Note: the PDK is modified. The flow below ran on ASAP7 with modified .lib files, in which the cells' delays, pin capacitances and power were randomly rescaled. The results are therefore not those of the original ASAP7. The other PDK files (.lef, .gds, wire RC) are unchanged.

## src/rtl/demux1x2_stream_pkg.sv

```systemverilog
// Shared definitions for the 1:2 stream demux: parameter legality and pointer sizing.
// Latency: n/a (elaboration-time helpers only).
// Backpressure: n/a.
package demux1x2_stream_pkg;

  // Smallest n with 2**n >= v; used to size FIFO pointers.
  function automatic int unsigned clog2_f(input int unsigned v);
    int unsigned r;
    r = 0;
    for (int i = 0; i < 32; i++) begin
      if ((32'd1 << i) < v) r = i + 1;
    end
    return r;
  endfunction

  // FIFO depth must be a power of two so pointers wrap by plain overflow.
  function automatic bit depth_ok(input int unsigned d);
    return (d >= 2) && ((d & (d - 1)) == 0);
  endfunction

endpackage

```

## src/rtl/stream_fifo.sv

```systemverilog
// Small synchronous FIFO with occupancy counter; read data forced to 0 when empty.
// Latency: a word pushed at edge N is on rd_data just after edge N (fall-through view of head).
// Backpressure: push is ignored while full (even if popped that cycle); pop ignored while empty.
//
// Ports:
//   clk, rst_n        clock and asynchronous active-low reset
//   push, wr_data     write request and word
//   pop               read request (advances head)
//   full, empty       occupancy flags
//   rd_data           head word, 0 when empty
module stream_fifo
  import demux1x2_stream_pkg::*;
#(
  parameter int WIDTH = 8,
  parameter int DEPTH = 2
) (
  input  logic             clk,
  input  logic             rst_n,
  input  logic             push,
  input  logic [WIDTH-1:0] wr_data,
  input  logic             pop,
  output logic             full,
  output logic             empty,
  output logic [WIDTH-1:0] rd_data
);

  localparam int AW = clog2_f(DEPTH);
  localparam logic [AW:0] FULL_OCC = (AW + 1)'(DEPTH);

  logic [WIDTH-1:0] mem [DEPTH];
  logic [AW-1:0]    wr_ptr;
  logic [AW-1:0]    rd_ptr;
  logic [AW:0]      occ;
  logic             push_acc;
  logic             pop_acc;

  assign full     = (occ == FULL_OCC);
  assign empty    = (occ == '0);
  assign push_acc = push && !full;
  assign pop_acc  = pop && !empty;
  assign rd_data  = empty ? '0 : mem[rd_ptr];

  // Storage is not reset: empty gating hides stale contents.
  always_ff @(posedge clk) begin
    if (push_acc) mem[wr_ptr] <= wr_data;
  end

  always_ff @(posedge clk or negedge rst_n) begin
    if (!rst_n) begin
      wr_ptr <= '0;
      rd_ptr <= '0;
      occ    <= '0;
    end else begin
      if (push_acc) wr_ptr <= wr_ptr + 1'b1;
      if (pop_acc)  rd_ptr <= rd_ptr + 1'b1;
      case ({push_acc, pop_acc})
        2'b10:   occ <= occ + 1'b1;
        2'b01:   occ <= occ - 1'b1;
        default: occ <= occ;
      endcase
    end
  end

  a_occ_range: assert property (@(posedge clk) disable iff (!rst_n) occ <= FULL_OCC);

endmodule

```

## src/rtl/demux1x2_stream.sv

```systemverilog
// Routes one valid/ready stream to y0 or y1 per word (in_sel), each output buffered by its own FIFO.
// Latency: word accepted at edge N is valid on its output just after edge N; poppable at N+1.
// Backpressure: in_ready = !full of the selected FIFO only; a stalled output never blocks the other.
//
// Ports:
//   clk, rst_n                       clock, asynchronous active-low reset
//   in_valid/in_ready/in_data/in_sel input stream and per-word destination (0 -> y0, 1 -> y1)
//   y0_valid/y0_ready/y0_data        output stream 0
//   y1_valid/y1_ready/y1_data        output stream 1
//   cnt0, cnt1                       saturating pop counters for y0 / y1
module demux1x2_stream
  import demux1x2_stream_pkg::*;
#(
  parameter int WIDTH = 8,
  parameter int DEPTH = 2,
  parameter int CNTW  = 8
) (
  input  logic             clk,
  input  logic             rst_n,
  input  logic             in_valid,
  output logic             in_ready,
  input  logic [WIDTH-1:0] in_data,
  input  logic             in_sel,
  output logic             y0_valid,
  input  logic             y0_ready,
  output logic [WIDTH-1:0] y0_data,
  output logic             y1_valid,
  input  logic             y1_ready,
  output logic [WIDTH-1:0] y1_data,
  output logic [CNTW-1:0]  cnt0,
  output logic [CNTW-1:0]  cnt1
);

  if (!depth_ok(DEPTH)) begin : g_bad_depth
    $error("demux1x2_stream: DEPTH must be a power of two and at least 2");
  end

  logic full0, full1;
  logic empty0, empty1;
  logic push0, push1;
  logic pop0, pop1;
  logic in_acc;

  // Ready depends only on the selected FIFO's fill level; no path from y*_ready,
  // so a full FIFO refuses a push even in a cycle where it is being drained.
  assign in_ready = in_sel ? !full1 : !full0;
  assign in_acc   = in_valid && in_ready;
  assign push0    = in_acc && !in_sel;
  assign push1    = in_acc && in_sel;

  assign y0_valid = !empty0;
  assign y1_valid = !empty1;
  assign pop0     = y0_valid && y0_ready;
  assign pop1     = y1_valid && y1_ready;

  stream_fifo #(
    .WIDTH (WIDTH),
    .DEPTH (DEPTH)
  ) u_fifo0 (
    .clk     (clk),
    .rst_n   (rst_n),
    .push    (push0),
    .wr_data (in_data),
    .pop     (pop0),
    .full    (full0),
    .empty   (empty0),
    .rd_data (y0_data)
  );

  stream_fifo #(
    .WIDTH (WIDTH),
    .DEPTH (DEPTH)
  ) u_fifo1 (
    .clk     (clk),
    .rst_n   (rst_n),
    .push    (push1),
    .wr_data (in_data),
    .pop     (pop1),
    .full    (full1),
    .empty   (empty1),
    .rd_data (y1_data)
  );

  // Debug counters: count pops, stick at all-ones.
  always_ff @(posedge clk or negedge rst_n) begin
    if (!rst_n) begin
      cnt0 <= '0;
      cnt1 <= '0;
    end else begin
      if (pop0 && (cnt0 != '1)) cnt0 <= cnt0 + 1'b1;
      if (pop1 && (cnt1 != '1)) cnt1 <= cnt1 + 1'b1;
    end
  end

  // Producer contract: a refused word keeps its destination and data until taken or withdrawn.
  a_in_hold: assert property (@(posedge clk) disable iff (!rst_n)
    (in_valid && !in_ready) |=> (!in_valid || ($stable(in_sel) && $stable(in_data))));

endmodule

```

## config.mk

```make
export PLATFORM = asap7
export DESIGN_NAME = demux1x2_stream
export DESIGN_NICKNAME = d
export VERILOG_FILES = /design/src/rtl/demux1x2_stream_pkg.sv /design/src/rtl/stream_fifo.sv /design/src/rtl/demux1x2_stream.sv
export SDC_FILE = /design/constraint.sdc
export NUM_CORES = 1
export LEC_CHECK = 0
export BC_NLDM_LIB_FILES = /design/modified/asap7sc7p5t_AO_RVT_FF_nldm_211120.lib /design/modified/asap7sc7p5t_INVBUF_RVT_FF_nldm_220122.lib /design/modified/asap7sc7p5t_OA_RVT_FF_nldm_211120.lib /design/modified/asap7sc7p5t_SIMPLE_RVT_FF_nldm_211120.lib /design/modified/asap7sc7p5t_SEQ_RVT_FF_nldm_220123.lib
export BUFFER_PORTS_ARGS = -buffer_cell BUFx2_ASAP7_75t_R
export CORE_UTILIZATION = 55
export CORNER = BC
export CTS_CLUSTER_SIZE = 28
export DETAILED_ROUTE_END_ITERATION = 7
export PLACE_DENSITY = 0.83
export SLEW_MARGIN = 10
export SYNTH_ARGS = -nofsm -noshare
export SYNTH_HDL_FRONTEND = slang
export SYNTH_SLANG_ARGS = --single-unit
```

## constraint.sdc

```tcl
# times in ps, capacitances in fF
create_clock -name clk -period 250 [get_ports clk]
set_input_delay 37.5 -clock clk [delete_from_list [all_inputs] [get_ports clk]]
set_output_delay 37.5 -clock clk [all_outputs]
set_load 5 [all_outputs]
```

## asap7_excerpts/config.mk

```make
# From asap7/config.mk (excerpt)
# The design's config.mk overrides what is set with ?=.
export DONT_USE_CELLS          = *x1p*_ASAP7* *xp*_ASAP7*
export DONT_USE_CELLS          += SDF* ICG*
export IO_PLACER_H             ?= M4
export IO_PLACER_V             ?= M5
export MIN_ROUTING_LAYER       ?= M2
export MIN_CLK_ROUTING_LAYER   ?= M4
export MAX_ROUTING_LAYER       ?= M7
```

## asap7_excerpts/tech.lef

```lef
# From asap7/lef/asap7_tech_1x_201209.lef (excerpt)
LAYER M1
  TYPE ROUTING ;
  DIRECTION VERTICAL ;
  PITCH 0.036 ;
  WIDTH 0.018 ;
END M1
LAYER M2
  TYPE ROUTING ;
  DIRECTION HORIZONTAL ;
  WIDTH 0.018 ;
  PITCH 0.045 0.036 ;
END M2
LAYER M3
  TYPE ROUTING ;
  DIRECTION VERTICAL ;
  PITCH 0.036 ;
  WIDTH 0.018 ;
END M3
LAYER M4
  TYPE ROUTING ;
  DIRECTION HORIZONTAL ;
  PITCH 0.048 ;
  WIDTH 0.024 ;
END M4
LAYER M5
  TYPE ROUTING ;
  DIRECTION VERTICAL ;
  PITCH 0.048 ;
  WIDTH 0.024 ;
END M5
LAYER M6
  TYPE ROUTING ;
  DIRECTION HORIZONTAL ;
  PITCH 0.064 ;
  WIDTH 0.032 ;
END M6
LAYER M7
  TYPE ROUTING ;
  DIRECTION VERTICAL ;
  PITCH 0.064 ;
  WIDTH 0.032 ;
  TYPE ROUTING ;
  DIRECTION VERTICAL ;
END M7
# From asap7/lef/asap7sc7p5t_28_R_1x_220121a.lef (excerpt)
SITE asap7sc7p5t
  CLASS CORE ;
  SIZE 0.054 BY 0.270 ;
END asap7sc7p5t
```

## asap7_excerpts/setRC.tcl

```tcl
# From asap7/setRC.tcl (excerpt)
# Resistance in kohm and capacitance in fF, per um of wire. Final timing uses extracted values instead.
set_layer_rc -layer M2 -resistance 4.62311E-02 -capacitance 1.84542E-01
set_layer_rc -layer M3 -resistance 3.63251E-02 -capacitance 1.53955E-01
set_layer_rc -layer M4 -resistance 2.03083E-02 -capacitance 1.89434E-01
set_layer_rc -layer M5 -resistance 1.93005E-02 -capacitance 1.71593E-01
set_layer_rc -layer M6 -resistance 1.18619E-02 -capacitance 1.76146E-01
set_layer_rc -layer M7 -resistance 1.25311E-02 -capacitance 1.47030E-01
set_wire_rc -signal -resistance 3.23151E-02 -capacitance 1.73323E-01
set_wire_rc -clock -resistance 5.13971E-02 -capacitance 1.44549E-01
```

## asap7_excerpts/modified/cells.lib

```liberty
/* Modified .lib (not the original ASAP7 values) */
/* An excerpt, not the whole library; the values are the modified ones that the flow read. Cells:
   for some kinds of gate, the type with the most instances after synthesis of the first run. It
   also covers part of the worst setup path after layout of the first run. Delay tables are given
   for some arcs of that path, cut to the rows and columns near its slews and loads. The other
   tables are samples, cut to their first index points. All files have the units and conditions of
   the first. Other cells, attributes and tables are omitted. */
/* /design/modified/asap7sc7p5t_AO_RVT_FF_nldm_211120.lib (modified) */
library (asap7sc7p5t_AO_RVT_FF_nldm_211120) {
  delay_model : table_lookup;
  capacitive_load_unit (1,ff);
  leakage_power_unit : "1pW";
  time_unit : "1ps";
  voltage_unit : "1V";
  nom_voltage : 0.77;
  lu_table_template (delay_template_7x7_x1) {
    variable_1 : input_net_transition;
    variable_2 : total_output_net_capacitance;
  }
  cell (AO21x1_ASAP7_75t_R) {
    area : 0.08748;
    leakage_power () {
      value : 95.9577;
    }
    pin (Y) {
      direction : output;
      function : "(A1 * A2) + (B)";
      max_capacitance : 46.08;
      timing () {
        related_pin : "A1";
        timing_sense : positive_unate;
        timing_type : combinational;
        cell_rise (delay_template_7x7_x1) {
          index_1 ("5, 10");
          index_2 ("0.72, 1.44, 2.88");
          values ( \
            "17.843, 21.1346, 27.0305", \
            "19.1135, 22.4105, 28.2985" \
          );
        }
      }
    }
    pin (A1) {
      direction : input;
      capacitance : 0.607608;
    }
    pin (A2) {
      direction : input;
      capacitance : 0.62149;
    }
    pin (B) {
      direction : input;
      capacitance : 0.621774;
    }
  }
}
/* /design/modified/asap7sc7p5t_INVBUF_RVT_FF_nldm_220122.lib (modified) */
library (asap7sc7p5t_INVBUF_RVT_FF_nldm_211120) {
  lu_table_template (delay_template_7x7_x1) {
    variable_1 : input_net_transition;
    variable_2 : total_output_net_capacitance;
  }
  cell (BUFx2_ASAP7_75t_R) {
    area : 0.0729;
    leakage_power () {
      value : 124.379;
    }
    pin (Y) {
      direction : output;
      function : "A";
      max_capacitance : 92.16;
    }
    pin (A) {
      direction : input;
      capacitance : 0.542419;
    }
  }
  cell (BUFx4f_ASAP7_75t_R) {
    area : 0.11664;
    pin (Y) {
      direction : output;
      function : "A";
      max_capacitance : 184.32;
      timing () {
        related_pin : "A";
        timing_sense : positive_unate;
        timing_type : combinational;
        cell_fall (delay_template_7x7_x1) {
          index_1 ("5, 10");
          index_2 ("2.88, 5.76");
          values ( \
            "16.6648, 19.5081", \
            "18.8569, 21.7071" \
          );
        }
      }
    }
    pin (A) {
      direction : input;
      capacitance : 1.02455;
    }
  }
  cell (BUFx6f_ASAP7_75t_R) {
    area : 0.1458;
    pin (Y) {
      direction : output;
      function : "A";
      max_capacitance : 184.32;
      timing () {
        related_pin : "A";
        timing_sense : positive_unate;
        timing_type : combinational;
        cell_rise (delay_template_7x7_x1) {
          index_1 ("10, 20, 40");
          index_2 ("2.88, 5.76, 11.52");
          values ( \
            "16.5818, 18.7789, 22.5645", \
            "19.8775, 22.1001, 25.9021", \
            "24.3927, 26.6776, 30.5748" \
          );
        }
      }
    }
    pin (A) {
      direction : input;
      capacitance : 1.25317;
    }
  }
  cell (INVx1_ASAP7_75t_R) {
    area : 0.04374;
    leakage_power () {
      value : 36.204;
    }
    pin (Y) {
      direction : output;
      function : "!A";
      max_capacitance : 46.08;
    }
    pin (A) {
      direction : input;
      capacitance : 0.888831;
    }
  }
  cell (INVx2_ASAP7_75t_R) {
    area : 0.05832;
    pin (Y) {
      direction : output;
      function : "!A";
      max_capacitance : 92.16;
      timing () {
        related_pin : "A";
        timing_sense : negative_unate;
        timing_type : combinational;
        cell_fall (delay_template_7x7_x1) {
          index_1 ("5, 10, 20, 40");
          index_2 ("2.88, 5.76");
          values ( \
            "5.14967, 7.95895", \
            "6.39122, 9.25998", \
            "8.17189, 11.7453", \
            "10.4811, 15.2524" \
          );
        }
      }
    }
    pin (A) {
      direction : input;
      capacitance : 1.71659;
    }
  }
}
/* /design/modified/asap7sc7p5t_OA_RVT_FF_nldm_211120.lib (modified) */
library (asap7sc7p5t_OA_RVT_FF_nldm_211120) {
  lu_table_template (delay_template_7x7_x1) {
    variable_1 : input_net_transition;
    variable_2 : total_output_net_capacitance;
  }
  power_lut_template (power_template_7x7_x1) {
    variable_1 : input_transition_time;
    variable_2 : total_output_net_capacitance;
  }
  cell (OA21x2_ASAP7_75t_R) {
    area : 0.10206;
    leakage_power () {
      value : 129.048;
    }
    pin (Y) {
      direction : output;
      function : "(A1 * B) + (A2 * B)";
      max_capacitance : 92.16;
      timing () {
        related_pin : "A1";
        timing_sense : positive_unate;
        timing_type : combinational;
        cell_rise (delay_template_7x7_x1) {
          index_1 ("5, 10, 20");
          index_2 ("1.44, 2.88");
          values ( \
            "17.6737, 20.5333", \
            "19.3252, 22.1854", \
            "22.4914, 25.3222" \
          );
        }
      }
      internal_power () {
        related_pin : "B";
        when : "(!A1 * A2)";
        rise_power (power_template_7x7_x1) {
          index_1 ("5, 10, 20");
          index_2 ("1.44, 2.88, 5.76");
          values ( \
            "0.150348, 0.157306, 0.165059", \
            "0.146263, 0.152759, 0.160924", \
            "0.142969, 0.147618, 0.150481" \
          );
        }
      }
    }
    pin (A1) {
      direction : input;
      capacitance : 0.729661;
    }
    pin (A2) {
      direction : input;
      capacitance : 0.765218;
    }
    pin (B) {
      direction : input;
      capacitance : 0.750859;
    }
  }
}
/* /design/modified/asap7sc7p5t_SIMPLE_RVT_FF_nldm_211120.lib (modified) */
library (asap7sc7p5t_SIMPLE_RVT_FF_nldm_250407) {
  lu_table_template (delay_template_7x7) {
    variable_1 : input_net_transition;
    variable_2 : total_output_net_capacitance;
  }
  power_lut_template (power_template_7x7) {
    variable_1 : input_transition_time;
    variable_2 : total_output_net_capacitance;
  }
  cell (AND2x2_ASAP7_75t_R) {
    area : 0.08748;
    pin (Y) {
      direction : output;
      function : "(A * B)";
      max_capacitance : 92.16;
      timing () {
        related_pin : "A";
        timing_sense : positive_unate;
        timing_type : combinational;
        cell_fall (delay_template_7x7) {
          index_1 ("5, 10");
          index_2 ("1.44, 2.88");
          values ( \
            "14.641, 16.8746", \
            "16.3249, 18.5586" \
          );
        }
      }
    }
    pin (A) {
      direction : input;
      capacitance : 0.701253;
    }
    pin (B) {
      direction : input;
      capacitance : 0.715494;
    }
  }
  cell (AND3x1_ASAP7_75t_R) {
    area : 0.08748;
    cell_leakage_power : 74.1546;
    leakage_power () {
      value : 74.1546;
    }
    pin (Y) {
      direction : output;
      function : "(A * B * C)";
      max_capacitance : 46.08;
    }
    pin (A) {
      direction : input;
      capacitance : 0.810119;
    }
    pin (B) {
      direction : input;
      capacitance : 0.759434;
    }
    pin (C) {
      direction : input;
      capacitance : 0.800317;
    }
  }
  cell (NAND2x1_ASAP7_75t_R) {
    area : 0.08748;
    cell_leakage_power : 151.157;
    leakage_power () {
      value : 151.157;
    }
    pin (Y) {
      direction : output;
      function : "(!A) + (!B)";
      max_capacitance : 46.08;
      timing () {
        related_pin : "A";
        timing_sense : negative_unate;
        timing_type : combinational;
        cell_rise (delay_template_7x7) {
          index_1 ("5, 10, 20");
          index_2 ("0.72, 1.44, 2.88");
          values ( \
            "7.057, 8.87905, 12.4209", \
            "8.54852, 10.3815, 13.9474", \
            "11.1878, 13.3687, 17.0752" \
          );
        }
      }
      internal_power () {
        related_pin : "B";
        rise_power (power_template_7x7) {
          index_1 ("5, 10");
          index_2 ("0.72, 1.44, 2.88");
          values ( \
            "0.227913, 0.249183, 0.268644", \
            "0.20787, 0.226324, 0.247788" \
          );
        }
      }
    }
    pin (A) {
      direction : input;
      capacitance : 0.971082;
    }
    pin (B) {
      direction : input;
      capacitance : 0.972495;
    }
  }
  cell (NOR2x1_ASAP7_75t_R) {
    area : 0.08748;
    cell_leakage_power : 96.7918;
    leakage_power () {
      value : 96.7918;
    }
    pin (Y) {
      direction : output;
      function : "(!A * !B)";
      max_capacitance : 46.08;
      timing () {
        related_pin : "A";
        timing_sense : negative_unate;
        timing_type : combinational;
        cell_rise (delay_template_7x7) {
          index_1 ("5, 10, 20");
          index_2 ("0.72, 1.44, 2.88");
          values ( \
            "6.45256, 8.24906, 11.7628", \
            "7.61158, 9.46542, 12.9967", \
            "9.10477, 11.3151, 15.2389" \
          );
        }
      }
    }
    pin (A) {
      direction : input;
      capacitance : 1.41627;
    }
    pin (B) {
      direction : input;
      capacitance : 1.43545;
    }
  }
  cell (OR3x1_ASAP7_75t_R) {
    area : 0.08748;
    cell_leakage_power : 82.2716;
    leakage_power () {
      value : 82.2716;
    }
    pin (Y) {
      direction : output;
      function : "(A) + (B) + (C)";
      max_capacitance : 46.08;
      timing () {
        related_pin : "B";
        timing_sense : positive_unate;
        timing_type : combinational;
        cell_fall (delay_template_7x7) {
          index_1 ("5, 10");
          index_2 ("0.72, 1.44");
          values ( \
            "18.2561, 20.6923", \
            "19.2611, 21.691" \
          );
        }
      }
    }
    pin (A) {
      direction : input;
      capacitance : 0.875951;
    }
    pin (B) {
      direction : input;
      capacitance : 0.821671;
    }
    pin (C) {
      direction : input;
      capacitance : 0.865999;
    }
  }
  cell (TIEHIx1_ASAP7_75t_R) {
    area : 0.04374;
    cell_leakage_power : 1.80753;
    leakage_power () {
      value : 1.80753;
    }
    pin (H) {
      direction : output;
      function : "1";
    }
  }
  cell (XNOR2x2_ASAP7_75t_R) {
    area : 0.16038;
    cell_leakage_power : 307.186;
    leakage_power () {
      value : 307.186;
    }
    pin (Y) {
      direction : output;
      function : "(A * B) + (!A * !B)";
      max_capacitance : 92.16;
      timing () {
        related_pin : "A";
        timing_sense : non_unate;
        timing_type : combinational;
        cell_rise (delay_template_7x7) {
          index_1 ("5, 10");
          index_2 ("1.44, 2.88, 5.76");
          values ( \
            "17.625, 19.5523, 23.0125", \
            "18.6071, 20.539, 23.9957" \
          );
        }
      }
    }
    pin (A) {
      direction : input;
      capacitance : 1.03895;
    }
    pin (B) {
      direction : input;
      capacitance : 0.973766;
    }
  }
}
/* /design/modified/asap7sc7p5t_SEQ_RVT_FF_nldm_220123.lib (modified) */
library (asap7sc7p5t_SEQ_RVT_FF_nldm_220123) {
  lu_table_template (delay_template_7x7) {
    variable_1 : input_net_transition;
    variable_2 : total_output_net_capacitance;
  }
  power_lut_template (passive_power_template_7x1) {
    variable_1 : input_transition_time;
  }
  cell (DFFASRHQNx1_ASAP7_75t_R) {
    area : 0.37908;
    pin (QN) {
      direction : output;
      function : "IQN";
      max_capacitance : 46.08;
      timing () {
        related_pin : "CLK";
        timing_sense : non_unate;
        timing_type : rising_edge;
        cell_rise (delay_template_7x7) {
          index_1 ("20, 40, 80, 160");
          index_2 ("2.88, 5.76");
          values ( \
            "53.5736, 63.8333", \
            "57.7376, 67.9966", \
            "63.1929, 73.4456", \
            "70.2388, 80.4982" \
          );
        }
      }
    }
    pin (CLK) {
      direction : input;
      capacitance : 0.503152;
    }
    pin (D) {
      direction : input;
      capacitance : 0.623429;
    }
    pin (RESETN) {
      direction : input;
      capacitance : 0.802909;
    }
    pin (SETN) {
      direction : input;
      capacitance : 1.16446;
    }
    ff (IQN,IQNN) {
      clear : "!SETN";
      clocked_on : "CLK";
      next_state : "!D";
      preset : "!RESETN";
    }
  }
  cell (DFFHQNx1_ASAP7_75t_R) {
    area : 0.2916;
    leakage_power () {
      value : 293.861;
    }
    pin (QN) {
      direction : output;
      function : "IQN";
      max_capacitance : 46.08;
    }
    pin (CLK) {
      direction : input;
      capacitance : 0.52201;
      internal_power () {
        when : "(!D * !QN)";
        fall_power (passive_power_template_7x1) {
          index_1 ("5, 10");
          values ( \
            "0.481759, 0.47787" \
          );
        }
      }
    }
    pin (D) {
      direction : input;
      capacitance : 0.62135;
    }
    ff (IQN,IQNN) {
      clocked_on : "CLK";
      next_state : "!D";
    }
  }
}
```

The following results are with the modified .lib, not the original.
# ---- After elaboration in Yosys (flattened, before gate mapping)
# Memories as Yosys holds them, arrays and structs flattened.
# Index checks and enable logic that the tools add are counted.
dict set report totals {
  mem_bits_rw 32
  reg_bits 24
  mem_count 2
  out_inout_bits 35
  latch_bits 0
  romBits 0
  in_bits 14
}
dict set report classes {
  bitwise_logic 0
  n_mul 0
  n_eq_ne 8
  n_lt_le_gt_ge 0
  div_mod_pow 0
  shift 0
  mux 9
  reduce_logical 20
  addsub 10
}
# name words word_bits rd rd_ports_with_merged_regs wr line_no
set memory_table {}
lappend memory_table {u_fifo0.mem 2 8 1 0 1 stream_fifo.sv:30} ;# logic [WIDTH-1:0] mem [DEPTH];
lappend memory_table {u_fifo1.mem 2 8 1 0 1 stream_fifo.sv:30}
# cell count
set op_table {}
lappend op_table {{8-bit by 1-bit adder with 8-bit output (second input constant)} 2}
lappend op_table {{8-bit 2-to-1 mux} 2}
lappend op_table {{8-bit inequality test (second input constant)} 2}
lappend op_table {{1-bit logical AND} 11}
lappend op_table {{2-bit == test (second input constant)} 4}
lappend op_table {{2-bit one-hot mux with 2 select lines} 2}
lappend op_table {{1-bit logical NOT} 5}
lappend op_table {{1-bit 2-to-1 mux} 5}
lappend op_table {{1-bit adder (second input constant)} 4}
lappend op_table {{2-bit by 1-bit adder with 2-bit output (second input constant)} 2}
lappend op_table {{2-bit by 1-bit == test with 1-bit output (second input constant)} 2}
lappend op_table {{2-bit logical NOT} 2}
lappend op_table {{2-bit nonzero test} 2}
lappend op_table {{2-bit by 1-bit subtractor with 2-bit output (second input constant)} 2}

# ---- Depth between registers and ports, before layout
# Gate-level depths: netlist of the first run.
dict set report depth {
  word_depth 8
  mapped_depth 6
  mapped_depth_nobuf 5
}

# ---- Modules after synthesis
# Synthesis of the first run repeated with hierarchy kept, for this count alone.
dict set report hier_totals {
  hier_cells 313
  area_unflattened_um2 41.524
}
# mod n_inst cells_per_inst seq_area_each_um2 area_per_inst_um2
set modules_own_cells {}
lappend modules_own_cells {stream_fifo 2 104 6.182 14.070}
lappend modules_own_cells {demux1x2_stream 1 105 6.065 13.384}

# ---- Worst setup path before layout of the first run
# No wires, ideal clock.
dict set report synth_path {
  path_type {reg2reg}
  from {reg u_fifo0.occ[0]}
  to {reg cnt0[4]}
  t_arrival_ps 176.8
  n_path_buf 1
  path_slack_ps 56.5
  required_time_ps 233.3
  path_stages_with_launch 7
  setup_ps 16.7
  cell_sequence {DFFASRHQNx1 AND2x2 INVx1 BUFx3 NAND2x1 OR5x1 AOI22x1}
}
dict set report synth_between {
  elab_chain_len 4
}
# item line_no
set synth_lines {}
lappend synth_lines {{start, declared} stream_fifo.sv:33} ;# logic [AW:0] occ;
lappend synth_lines {{start signal, assigned} stream_fifo.sv:57} ;# 2'b10: occ <= occ + 1'b1;
lappend synth_lines {{start signal, assigned} stream_fifo.sv:58} ;# 2'b01: occ <= occ - 1'b1;
lappend synth_lines {{2-bit logical NOT} stream_fifo.sv:38} ;# assign empty = (occ == '0);
lappend synth_lines {{1-bit logical NOT} demux1x2_stream.sv:51} ;# assign y0_valid = !empty0;
lappend synth_lines {{net y0_valid} demux1x2_stream.sv:24} ;# output logic y0_valid,
lappend synth_lines {{1-bit logical AND} demux1x2_stream.sv:53} ;# assign pop0 = y0_valid && y0_ready;
lappend synth_lines {{1-bit logical AND} demux1x2_stream.sv:90} ;# if (pop0 && (cnt0 != '1)) cnt0 <= cnt0 + 1'b1;
lappend synth_lines {{end signal, assigned} demux1x2_stream.sv:90}
lappend synth_lines {{end, declared} demux1x2_stream.sv:30} ;# output logic [CNTW-1:0] cnt0,
# The timed path passes the listed nets, and every way through them passes these cells.
# A chain may end at the register's enable or synchronous reset.

# ---- Final worst setup path of the first run
dict set report layout_path {
  from {reg u_fifo1.occ[0]}
  to {out in_ready}
}
dict set report layout_between {
  elab_chain_len 3
}
# item line_no
set layout_lines {}
lappend layout_lines {{start, declared} stream_fifo.sv:33}
lappend layout_lines {{start signal, assigned} stream_fifo.sv:57}
lappend layout_lines {{start signal, assigned} stream_fifo.sv:58}
lappend layout_lines {{2-bit == test} stream_fifo.sv:37} ;# assign full = (occ == FULL_OCC);
lappend layout_lines {{1-bit logical NOT} demux1x2_stream.sv:46} ;# assign in_ready = in_sel ? !full1 : !full0;
lappend layout_lines {{1-bit 2-to-1 mux} demux1x2_stream.sv:46}
lappend layout_lines {{end, declared} demux1x2_stream.sv:21} ;# output logic in_ready,
# No other way between the ends.

# ---- Cells and area after synthesis of the first run, for the excerpt's cell types
# cell_type count total_area_um2
set synth_cells_by_type {}
lappend synth_cells_by_type {INVx1 51 2.231}
lappend synth_cells_by_type {NAND2x1 38 3.324}
lappend synth_cells_by_type {DFFHQNx1 32 9.331}
lappend synth_cells_by_type {OA21x2 27 2.756}
lappend synth_cells_by_type {DFFASRHQNx1 24 9.098}
lappend synth_cells_by_type {AO21x1 13 1.137}
lappend synth_cells_by_type {OR3x1 13 1.137}
lappend synth_cells_by_type {AND3x1 11 0.962}
lappend synth_cells_by_type {XNOR2x2 10 1.604}
lappend synth_cells_by_type {BUFx2 9 0.656}
lappend synth_cells_by_type {AND2x2 4 0.350}
lappend synth_cells_by_type {NOR2x1 4 0.350}
lappend synth_cells_by_type {BUFx6f 1 0.146}
lappend synth_cells_by_type {TIEHIx1 1 0.044}
lappend synth_cells_by_type {{types not in the excerpt (18)} 55 6.721}
lappend synth_cells_by_type {{all cells} 293 39.847}

# ---- Worst setup path after layout of the first run, arc by arc
# Loads are pin plus wire capacitance. Wire resistance can move a delay away from a plain table lookup.
dict set report layout_launch {
  path_type {reg2out}
  launch_clock_arrival_ps 58.0
}
# cell_type arc edge_in_out input_wire_delay_ps input_slew_ps output_load_fF cell_delay_ps t_out_ps
set layout_path_arcs {}
lappend layout_path_arcs {DFFASRHQNx1 {CLK to QN} {rise to rise} 0.0 49.2 3.64 61.6 119.6}
lappend layout_path_arcs {BUFx6f {A to Y} {rise to rise} 0.2 34.5 4.52 24.2 144.0}
lappend layout_path_arcs {INVx2 {A to Y} {rise to fall} 0.6 11.8 3.38 7.1 151.8}
lappend layout_path_arcs {OR3x1 {B to Y} {fall to fall} 0.3 9.5 0.80 19.4 171.5}
lappend layout_path_arcs {AND2x2 {A to Y} {fall to fall} 0.1 8.4 1.43 15.7 187.2}
lappend layout_path_arcs {BUFx4f {A to Y} {fall to fall} 0.2 7.2 5.10 19.6 207.1}
dict set report layout_capture {
  t_arrival_ps 207.6
  required_time_ps 212.5
  path_slack_ps 4.9
}

The following results are with the modified .lib, not the original.
==> results by stage, run 1 <==
Status:
- The run finished with clean final reports.

Timing:
- Setup slack on the critical path of the routed design comes to 4.95 ps.
- Setup violations remaining at the end of the flow were counted as 0.
- The final count of pins violating max slew is 0.
- The setup TNS is 0 ps.
- The final period utilization is 0.980.
- Timing would allow up to 4.08 GHz.
- The slew of the pin with the lowest slew margin is 99.9 ps.
- Measured against its own limit, the worst slew margin works out to 0.688.
- Setup repair after global routing could not meet its margin everywhere.
- Between clock sinks in the finished design, the worst skew comes to 5.93 ps.
- The count of final hold-check violations was 0.
- Across all hold checks on the routed design, the worst slack comes to 2.73 ps.
- The time the final worst path needs with I/O delays and setup is 245 ps.

Routing:
- The post-detailed-route count of antenna-violating nets is 0.
- The post-route DRC violation count is 0.
- The first detailed-routing pass ran for 3 iterations.
- The number of DRC markers after the initial detailed-route iteration is 66.
- Across all layers, the routed design uses 2740 vias.
- After detailed routing, the number of vias per cell comes to 6.21.
- Wires add up to 685 um.
- The wire length per cell after detailed routing is 1.55 um.

Synth:
- For this run, the number of Yosys warnings is 1.
- The dominant combinational cell family by area after synthesis is compound AO/OA/AOI/OAI gates.
- The most used flip-flop cell after synthesis is DFFHQNx1.
- Of the total synthesized cell area, the portion taken by AND, OR, NAND and NOR gates is 0.196.
- Of the total synthesized cell area, the portion taken by XOR and XNOR cells is 0.0527.
- The share of synthesized area in the top cell type comes to 0.234.
- Of all cell types, the one taking the most synthesized area is DFFHQNx1.
- After synthesis the cells add up to 39.8 sq um.
- The commonest cells after synthesis are 51 x INVx1, 38 x NAND2x1, 32 x DFFHQNx1.
- Ranked by total cell area, the synthesized netlist is headed by DFFHQNx1 23%, DFFASRHQNx1 23%, NAND2x1 8.3%.
- The average cell area after synthesis is 0.136 sq um.
- The library cell with the highest instance count after synthesis is INVx1.
- The post-synthesis compound-gate area fraction is 0.198.
- For this run, the register share of the synthesized area comes to 0.462.
- The post-synthesis cell type count is 32.
- The cell count after synthesis came out at 293.
- Synthesis inferred 56 register bits.
- The arithmetic-cell share of the synthesized area counting full adders, half adders and majority gates is 0.
- Counting flops with an async set or reset pin after synthesis yields a share of 0.429.

Placement:
- Prior to clock tree synthesis, the placed netlist has a worst setup slack of 46.2 ps.
- Once detailed placement completed, the half-perimeter wirelength came to 482 um.
- The final RePlAce weighted congestion is 0.554.
- In this run the cell area measured after placement is 45.0 sq um.
- Including well taps, the total number of placed cells is 412.
- In this run the tool buffered the top-level ports with 48 buffer cells.

Setup path:
- The classification of the worst setup path is flip-flop to output port.
- Traced cell by cell, the critical path runs through BUFx6f, INVx2, OR3x1, AND2x2, BUFx4f.
- The largest single stage delay on the critical path is 62 ps.
- The kind of launch point of the worst setup path is a flip-flop.
- The maximum fanout count along the critical path is 4.
- For the worst setup path, the data required time is 213 ps.
- STA puts the critical path data arrival time at 208 ps.
- The kind of end point of the critical path is an output port.
- The cell with the largest stage delay on the worst path is DFFASRHQNx1.

GRT:
- In the global route stage, M4 resource usage came out at 0.0231.
- For this run, the total global-route usage over all layers was measured as 0.0773.
- The first global-routing pass estimated 1120 um of wire.
- The via count of the first global-routing pass is 2534.
- The layer with the highest usage is M2.
- The maximum number of pins on one net before global-route repair is 25.
- In the global route stage, M3 resource usage came out at 0.152.
- The total overflow left after global routing is 0.
- The M2 routing resource usage after global routing is 0.172.

Power:
- The power per standard cell area is 38200 nW/um^2.
- The internal power is 0.904 mW.
- The design draws 1.83 mW.
- The leakage dissipation is 42.1 nW.
- The maximum vdd drop is 0.00764 V.
- The share of total power dissipated in sequential elements is 0.315.
- The switching power summed over all nets is 0.925 mW.
- The switching power as a share of total power is 0.506.
- Of the total power, the clock network draws 0.081.
- The share of total power dissipated in combinational logic is 0.604.

Floorplanning:
- For this configuration, the core starts out at a cell density of 0.562.
- The die outline area is 110 sq um.
- Measured along the y axis, the die boundary spans 10.5 um.
- The total area inside the core boundary comes to 71.0 sq um.
- The count of boundary I/O pins is 49.
- The initialized floorplan defines 31 standard-cell rows.
- The floorplan step set the die width to 10.5 um.

Cells and area:
- The number of nets in the final layout is 392.
- The repair_antennas step left the layout with diodes totalling 0.
- The post-route cell area is 47.8 sq um.
- The final design utilization is 0.674.
- The number of cells in the finished layout apart from fillers is 441.
- The area growth from synthesis to final layout is 20.1%.
- The fraction of final layout cells sized beyond drive strength 1 is 0.401.

Clock tree:
- The maximum clock insertion buffer count is 2.
- The worst-skew pair later-pin latency is 59 ps.
- The clock tree from TritonCTS is built.
- The tree built by TritonCTS fans out to 56 sinks.
- CTS built an H-tree with a depth of 2.
- The clock tree root buffer cell is BUFx2.
- The total CTS buffers is 5.
- The clock slew seen by the registers of the worst setup and hold paths is 50 ps.

Hold path:
- The path class of the tightest hold or removal check is primary input to asynchronous set/reset pin.

Job:
- Max-cap violations in this run came to 0.
cell usage in the layout, fill, tap and decap left out:
| master | count |
|---|---|
| AOI21x1 | 7 |
| OR3x4 | 1 |
| AND3x1 | 11 |
| AND4x1 | 3 |
| XOR2x2 | 2 |
| OR3x1 | 13 |
| OR4x2 | 1 |
| BUFx2 | 47 |
| BUFx6f | 3 |
| NAND2x2 | 2 |
| DFFHQNx1 | 32 |
| INVx4 | 1 |
| OA21x2 | 27 |
| AND2x2 | 4 |
| OAI21x1 | 1 |
| BUFx4f | 1 |
| OR2x2 | 1 |
| BUFx3 | 25 |
| NOR2x1 | 4 |
| NAND2x1 | 37 |
| NOR3x1 | 1 |
| AND3x2 | 2 |
| TIEHIx1 | 24 |
| OA211x2 | 18 |
| INVx2 | 3 |
| AO211x2 | 3 |
| AO32x1 | 1 |
| AO21x1 | 13 |
| AOI22x1 | 1 |
| OR5x1 | 3 |
| INVx5 | 1 |
| XNOR2x2 | 10 |
| DFFASRHQNx1 | 24 |
| XNOR2x1 | 1 |
| INVx1 | 49 |
| OR4x1 | 2 |
logic make-up (layout without fill, tap and decap cells):
logic type / after synthesis / in the layout
other: 1 / 24
AND/OR/NAND/NOR: 85 / 85
XOR/XNOR: 13 / 13
buffers and inverters: 67 / 130
AO/OA/AOI/OAI: 71 / 71
flip-flops: 56 / 56
state kept, by name, summed over array words and instances (netlist names):
signal / cells
u_fifo0.mem: 16
u_fifo1.mem: 16
cnt0: 8
cnt1: 8
u_fifo0.occ: 2
u_fifo1.occ: 2
u_fifo0.rd_ptr: 1
u_fifo0.wr_ptr: 1
u_fifo1.rd_ptr: 1
u_fifo1.wr_ptr: 1
power by group through the flow:
stage | Combinational [mW] | Clock (mW) | Sequential [mW]
floorplan | 0.866 | 0 | 0.552
global placement | 0.961 | 0 | 0.622
detailed placement | 0.969 | 0 | 0.627
CTS | 1.05 | 0.150 | 0.576
global route | 1.15 | 0.157 | 0.589
finish | 1.10 | 0.148 | 0.577
layout make-up:
| class | instances | area [sq um] |
|---|---|---|
| Clock buffer | 5 | 0.365 |
| Clock inverter | 3 | 0.248 |
| Fill cell | 390 | 23.1 |
| Inverter | 51 | 2.26 |
| Multi-Input combinational cell | 169 | 17.9 |
| Sequential cell | 56 | 18.4 |
| Tap cell | 62 | 1.81 |
| Tie cell | 24 | 1.05 |
| Timing Repair Buffer | 71 | 5.80 |
layer usage:
layer / vias up / wire [um]
M1: 1098 / -
M2: 1456 / 255
M3: 150 / 334
M4: 36 / 59
M5: 0 / 36
M6: 0 / 0
M7: - / 0
critical path: cells and delay by family, from the launching register on:
family / cells / cell delay [ps]
AND/OR/NAND/NOR: 2 / 35
flip-flops: 1 / 62
buffers and inverters: 3 / 51
timing repair:
item	CTS	global route
gates cloned	0	1
setup buffers	5	6
setup endpoints to repair	16	17
hold endpoints to repair	40	0
pin swaps	0	1
resized for setup	4	17
hold buffers	9	0
final timing paths:
check | startpoint | end | slack [ps] | cells past startpoint
max | u_fifo1.occ[0] | in_ready | 5 | 5
min | rst_n | cnt0[1] | 3 | 2
max reg2reg | u_fifo0.occ[1] | u_fifo0.mem[1][1] | 38 | 5
min reg2reg | cnt0[7] | cnt0[7] | 45 | 1
max in group asynchronous | rst_n | u_fifo1.rd_ptr | 218 | 2
min in group clk | y1_ready | u_fifo1.occ[1] | 7 | 3
Power figures use the tool's default switching activity.
==> run 2, diff against run 1 <==
- CTS_BUF_LIST: default -> BUFx4_ASAP7_75t_R BUFx8_ASAP7_75t_R
The following results are with the modified .lib, not the original.
==> run 2 against run 1 <==
Worst setup slack better by 1.9 ps. Sequential power about the same. Utilization down 1.4 points. Critical path depth down 1. Highest routed layer unchanged.
==> results by stage, run 2 (synthesis gave the netlist of run 1 again) <==
Timing:
- The time the final worst path needs with I/O delays and setup is 243 ps (-1.93 ps).
- The upper clock frequency limit was 4.11 GHz (+0.80%).
- The post-route clock skew is 4.58 ps (-1.35 ps).
- The worst hold margin is 1.28 ps (-1.46 ps).
- The count of final hold-check violations is 0 (unchanged).
- The normalized max-slew margin was 0.693 (+0.00537).
- The setup TNS came to 0 ps (unchanged).
- The final-report setup violation count was 0 (unchanged).
- The final critical-path setup slack was 6.88 ps (+1.93 ps).
- Setup repair after global routing left no endpoint under its margin.
- The final count of pins violating max slew is 0 (unchanged).
- The slew of the pin with the lowest slew margin came to 98.2 ps (-1.72 ps).
- The final period utilization is 0.972 (-0.00774).

Power:
- The maximum vdd drop is 0.00831 V (+8.6%).
- The power per standard cell area is 38300 nW/um^2 (+0.13%).
- The leakage dissipation came to 40.8 nW (-3.2%).

Setup path:
- The maximum fanout count along the critical path was 11 (+7).
- The endpoint identified for the worst register-to-register timing path is cnt1[7].
- The critical path data required time came to 213 ps (about the same).
- The count of cells along the worst register-to-register path is 6 (+1).
- The critical path arrival is 206 ps (-2 ps).
- The count of buffering cells on the critical path with inverters included is 2 (-1).
- The kind of end point of the critical path is an output port.
- The reg-to-reg startpoint is u_fifo1.occ[0].
- The classification of the worst setup path is flip-flop to output port.
- The critical path goes through AND2x2, INVx2, OA211x2, BUFx2.
- The largest stage delay on the critical path is 51 ps (-11 ps).
- The slowest stage of the critical path belongs to the cell DFFASRHQNx1.
- The kind of launch point of the worst setup path is a flip-flop.
- Broken down by cell family, the worst path's largest delay share belongs to flip-flops.
- The setup slack on the worst flop-to-flop path is 28 ps (-10 ps).

Clock tree:
- The clock tree root buffer cell is BUFx4.
- TritonCTS built the clock tree.
- The maximum clock insertion buffer count came to 2 (unchanged).
- The clock slew seen by the registers of the worst setup and hold paths was 31 ps (-19 ps).
- The clock sink count is 56 (unchanged).
- The worst-skew pair later-pin latency was 60 ps (about the same).
- The number of levels in the clock H-tree came to 2 (unchanged).
- The total CTS buffers was 5 (unchanged).

Hold path:
- The worst hold path belongs to the class primary input to flip-flop.
- The number of stages on the worst hold path is 2.
- The destination of the worst hold path is u_fifo1.mem[1][6].
- The startpoint identified for the worst hold timing path is in_data[6].

GRT:
- The global-route wire length before repair was 1120 um (-0.18%).
- The global route total overflow was 0 (unchanged).
- The maximum number of pins on one net before global-route repair came to 25 (unchanged).
- The via count of the first global-routing pass is 2525 (-0.36%).
- The aggregate global-route resource usage is 0.0772 (about the same).

Floorplanning:
- The number of standard-cell rows in the floorplan came to 31 (unchanged).
- The area of the core region is 71.0 sq um (unchanged).
- The die outline area was 110 sq um (unchanged).
- The count of boundary I/O pins came to 49 (unchanged).
- The chip width came to 10.5 um (unchanged).
- The y dimension of the die is 10.5 um (unchanged).
- The starting density of the core is 0.562 (unchanged).

Cells and area:
- The post-route cell area is 46.8 sq um (-2.1%).
- The number of inserted diodes is 0 (unchanged).
- Leaving out fill and tap cells, the most frequent cell in the layout is BUFx2.
- The number of cells in the finished layout apart from fillers came to 430 (-2.5%).
- The fraction of final layout cells sized beyond drive strength 1 is 0.380 (-0.0206).
- The area growth from synthesis to final layout is 17.6%.
- The largest registers in the layout are u_fifo0.mem x16, u_fifo1.mem x16.
- The number of nets in the final layout is 381 (-2.8%).
- The top cell types in the final layout, fill and taps aside, are 51 x BUFx2, 50 x INVx1, 37 x NAND2x1, 32 x DFFHQNx1, 27 x OA21x2.

Routing:
- The routed length on M2 was 249 um (-2.4%).
- The ratio of routed vias to standard cells is 6.25 (+0.54%).
- The routed length on M3 is 319 um (-4.5%).
- The wire length after detailed routing is 668 um (-2.5%).
- The number of DRC markers after the initial detailed-route iteration is 75 (+14%).
- The total number of vias was 2686 (-2.0%).
- The wire length per cell after detailed routing was 1.55 um (about the same).
- The post-route DRC violation count is 0 (unchanged).
- The post-detailed-route count of antenna-violating nets came to 0 (unchanged).
- The wire length on M4 is 61 um (+3.4%).
- The highest routing layer actually used is M5.
- The number of detailed-route iterations in the first pass was 3 (unchanged).

Placement:
- The post-placement cell count is 412 (unchanged).
- The estimated wirelength of the detail-placed design was 482 um (unchanged).
- The instance area after placement is 45.0 sq um (unchanged).
- The worst slack after detailed placement came to 46.2 ps (unchanged).
- The final RePlAce weighted congestion is 0.554 (unchanged).
- The count of port buffers added during placement came to 48 (unchanged).

Job:
- The max-cap check violation count was 0 (unchanged).

Status:
- The flow ran to the end, and the final reports show no timing, DRC or antenna violations.
run 2: timing repair:
| item | CTS | global route |
|---|---|---|
| hold endpoints to repair | 24 | 2 |
| hold buffers | 1 | 2 |
| resized for setup | 2 | 0 |
| setup buffers | 7 | 0 |
| endpoints found under the setup margin | 16 | 0 |
run 2: worst register-to-register path, stage by stage (launching register included):
cell and delay [ps]:
DFFASRHQNx1 67, NAND2x2 26, BUFx6f 22, BUFx3 21, AND3x1 20, AND4x1 31
AO21x1 25
run 2: layout make-up:
cell class	instances	area, sq um
tie cells	24	1.05
fillers	394	24.1
repair buffers	60	4.68
clock buffers	5	0.510
flip-flops and latches	56	18.4
clock inverters	3	0.248
well taps	62	1.81
multi-input cells	169	17.9
inverters	51	2.25
run 2: layer usage:
layer  up-vias  track usage
M7           -            0
M6           0            0
M5           0       0.0321
M4          35       0.0239
M3         145        0.149
M2        1430        0.174
M1        1076            -
run 2: metrics by stage:
stage / power, mW / utilization
floorplan: 1.42 / -
global placement: 1.58 / 0.634
detailed placement: 1.60 / 0.634
CTS: 1.80 / 0.658
global route: 1.87 / 0.660
finish: 1.79 / 0.660
run 2: power breakdown:
part,internal (mW),switching (mW)
Combinational,0.422,0.630
Clock,0.0461,0.118
Sequential,0.410,0.167
run 2: worst max path at each step:
stage                         from           endpoint  slack [ps]  cells after the start
floorplan           u_fifo0.occ[0]            cnt0[4]          56                      6
global placement    u_fifo0.occ[1]  u_fifo0.mem[1][1]          48                      4
detailed placement  u_fifo0.occ[0]         y0_data[6]          46                      4
CTS                 u_fifo1.occ[0]           in_ready           7                      4
global route        u_fifo0.occ[0]         y0_data[6]        0.02                      4
finish              u_fifo0.occ[0]         y0_data[6]           7                      4
==> run 3, diff against run 2 <==
- TNS_END_PERCENT: default -> 100
- clock period: 250 -> 300 ps (I/O delays scaled with it)
The following results are with the modified .lib, not the original.
==> run 3 against run 2 <==
The run now ends with hold timing unresolved. Cell count shrank 2.6%. Critical endpoint is now y0_data[4]. Count of clock-buffer cells in the layout is the same. Total power shrank 19%. Largest power group unchanged. Utilization shrank 1.7 points.
==> results by stage, run 3 (synthesis gave the netlist of run 1 again) <==
Status:
- The flow ran to the end, but the final reports show violations.
- The final reports fail on hold timing.

Floorplanning:
- The area of the core region is 71.0 sq um (unchanged).
- The count of boundary I/O pins is 49 (unchanged).
- The number of standard-cell rows in the floorplan was 31 (unchanged).
- The chip width was 10.5 um (unchanged).
- The die outline area is 110 sq um (unchanged).
- The y dimension of the die is 10.5 um (unchanged).
- The starting density of the core is 0.562 (unchanged).

Clock tree:
- The number of buffers inserted to repair setup after CTS is 0 (-7).
- The clock tree root buffer cell is BUFx4.
- The clock slew seen by the registers of the worst setup and hold paths was 29 ps (about the same).
- The total of cells resized after clock tree synthesis is 0 (-2).
- The maximum clock insertion buffer count is 2 (unchanged).
- The total CTS buffers is 5 (unchanged).
- The worst-skew pair later-pin latency is 59 ps (about the same).
- The post-cts hold buffer count is 0 (-1).
- The clock tree from TritonCTS is built.
- The number of levels in the clock H-tree came to 2 (unchanged).
- The clock sink count is 56 (unchanged).

Cells and area:
- The largest registers in the layout are u_fifo0.mem x16, u_fifo1.mem x16.
- The sequential cell area in the final layout is 18.4 sq um (unchanged).
- The leading cell type in the layout, fill and taps excluded is INVx1.
- The area growth from synthesis to layout is 14.6%.
- The fraction of final layout cells sized beyond drive strength 1 is 0.356 (-0.0247).
- The filler cell count came to 388 (-1.5%).
- The number of nets in the final layout is 370 (-2.9%).
- In the layout the commonest cells are 51 x INVx1, 48 x BUFx2, 38 x NAND2x1, 32 x DFFHQNx1, 27 x OA21x2.
- The area taken by multi-input logic gates is 17.8 sq um (-0.33%).
- The number of inserted diodes is 0 (unchanged).

GRT:
- The aggregate global-route resource usage came to 0.0732 (-0.00401).
- The global route total overflow is 0 (unchanged).
- The global-route wire length before repair came to 1060 um (-5.8%).
- The via count of the first global-routing pass is 2384 (-5.6%).
- The maximum number of pins on one net before global-route repair is 25 (unchanged).

Timing:
- The final-report setup violation count is 0 (unchanged).
- Setup repair after global routing left no endpoint under its margin.
- The worst hold margin is -0.678 ps (-1.95 ps).
- In the finished design, the share of the clock period the worst path needs comes to 0.927.
- The count of final hold-check violations is 2 (+2).
- The worst path in the final design needs a cycle of 278 ps, including I/O delays and setup.
- The final critical-path setup slack is 22.0 ps (+15.1 ps).
- The normalized max-slew margin is 0.642 (-0.0516).
- The slew of the pin with the lowest slew margin is 115 ps (+16.5 ps).
- The post-route clock skew is 4.40 ps (-0.173 ps).
- The setup TNS is 0 ps (unchanged).
- The upper clock frequency limit is 3.60 GHz.
- The final count of pins violating max slew is 0 (unchanged).

Routing:
- The wire length after detailed routing is 655 um (-1.9%).
- The post-route DRC violation count came to 0 (unchanged).
- The routed length on M3 was 304 um (-4.7%).
- The number of DRC markers after the initial detailed-route iteration was 43 (-43%).
- The wire length on M4 is 54 um (-11%).
- The post-detailed-route count of antenna-violating nets came to 0 (unchanged).
- The routed length on M2 was 257 um (+3.2%).
- The total number of vias is 2679 (-0.26%).
- The number of detailed-route iterations in the first pass is 3 (unchanged).
- The ratio of routed vias to standard cells is 6.39 (+2.4%).
- The wire length per cell after detailed routing is 1.56 um (+0.63%).

Power:
- The leakage dissipation is 39.3 nW (-3.6%).
- The power per standard cell area came to 31700 nW/um^2 (-17%).
- The total chip power is 1.45 mW (-19%).
- The maximum vdd drop is 0.00561 V (-32%).

Setup path:
- In this run the critical register-to-register path is launched from u_fifo0.occ[0].
- The setup slack on the worst flop-to-flop path came to 96 ps (+68 ps).
- The kind of cell with the highest combined delay on the critical path is flip-flops.
- The critical path data required time is 255 ps (+43 ps).
- The endpoint identified for the worst register-to-register timing path is cnt0[3].
- The kind of end point of the critical path is an output port.
- The critical path arrival is 233 ps (+27 ps).
- The count of cells along the worst register-to-register path came to 5 (-1).
- The maximum fanout count along the critical path is 11 (unchanged).
- Walking the worst path, the cells encountered are AND2x2, INVx1, OA211x2, BUFx2.
- The count of buffering cells on the critical path with inverters included came to 2 (unchanged).
- The kind of launch point of the worst setup path is a flip-flop.
- On the critical path, the stage with the largest delay is an instance of DFFASRHQNx1.
- The largest stage delay on the critical path came to 62 ps (+12 ps).
- The classification of the worst setup path is flip-flop to output port.

Placement:
- The estimated wirelength of the detail-placed design is 476 um (-1.3%).
- The worst slack after detailed placement is 87.3 ps (+41.2 ps).
- The final RePlAce weighted congestion was 0.560 (+1.2%).
- The count of port buffers added during placement was 48 (unchanged).

Hold path:
- The class of the most critical hold timing path is primary input to asynchronous set/reset pin.

Job:
- The max-cap check violation count is 0 (unchanged).
==> run 3: cell types whose count changed in the layout (fill, tap and decap cells not counted) <==
| cell | change |
|---|---|
| BUFx2 | -3 |
| BUFx3 | -5 |
| BUFx6f | -3 |
| INVx1 | +1 |
| INVx2 | -1 |
| INVx3 | +1 |
| INVx4 | -1 |
| NAND2x1 | +1 |
| NAND2x2 | -1 |
==> run 3: through the flow <==
step                      instance area [sq um]  utilization  instances  hold slack, ps
after floorplan                            40.9            -        316            27.1
after global placement                     44.9        0.633        411            45.4
after detailed placement                   44.9        0.633        411            46.2
after CTS                                  45.7        0.644        419           0.595
after global routing                       45.7        0.644        419           0.508
final                                      45.7        0.644        419          -0.678
==> run 3: worst max-delay path by stage <==
stage | to | depth (start not counted) | slack [ps] | from
5_1_grt | y0_data[3] | 4 | 12 | u_fifo0.occ[0]
3_5_place_dp | y0_data[3] | 4 | 87 | u_fifo0.occ[0]
6_report | y0_data[4] | 4 | 22 | u_fifo0.occ[0]
3_3_place_gp | y0_data[3] | 4 | 91 | u_fifo0.occ[0]
4_1_cts | y0_data[3] | 4 | 20 | u_fifo0.occ[0]
2_1_floorplan | y0_data[0] | 4 | 102 | u_fifo0.occ[0]
==> run 3: area by class of cell <==
| cell class | instances | share of cell area |
|---|---|---|
| tap | 62 | 0.0396 |
| multi-input combinational | 169 | 0.390 |
| sequential | 56 | 0.404 |
| clock inverter | 3 | 0.00511 |
| inverter | 51 | 0.0489 |
| clock buffer | 5 | 0.0112 |
| timing repair buffer | 49 | 0.0785 |
| tie | 24 | 0.0230 |
==> run 3: metal layers <==
layer	up-vias	share of wire	GRT usage
M2	1434	0.39	0.169
M3	156	0.46	0.137
M7	-	0	0
M4	35	0.082	0.0198
M5	0	0.058	0.0337
M1	1054	-	-
M6	0	0	0
==> run 3: power by group <==
| part | leakage (nW) | internal [mW] | switching, mW |
|---|---|---|---|
| registers | 14.8 | 0.342 | 0.172 |
| logic | 23.8 | 0.323 | 0.479 |
| clock network | 0.725 | 0.0380 | 0.0956 |
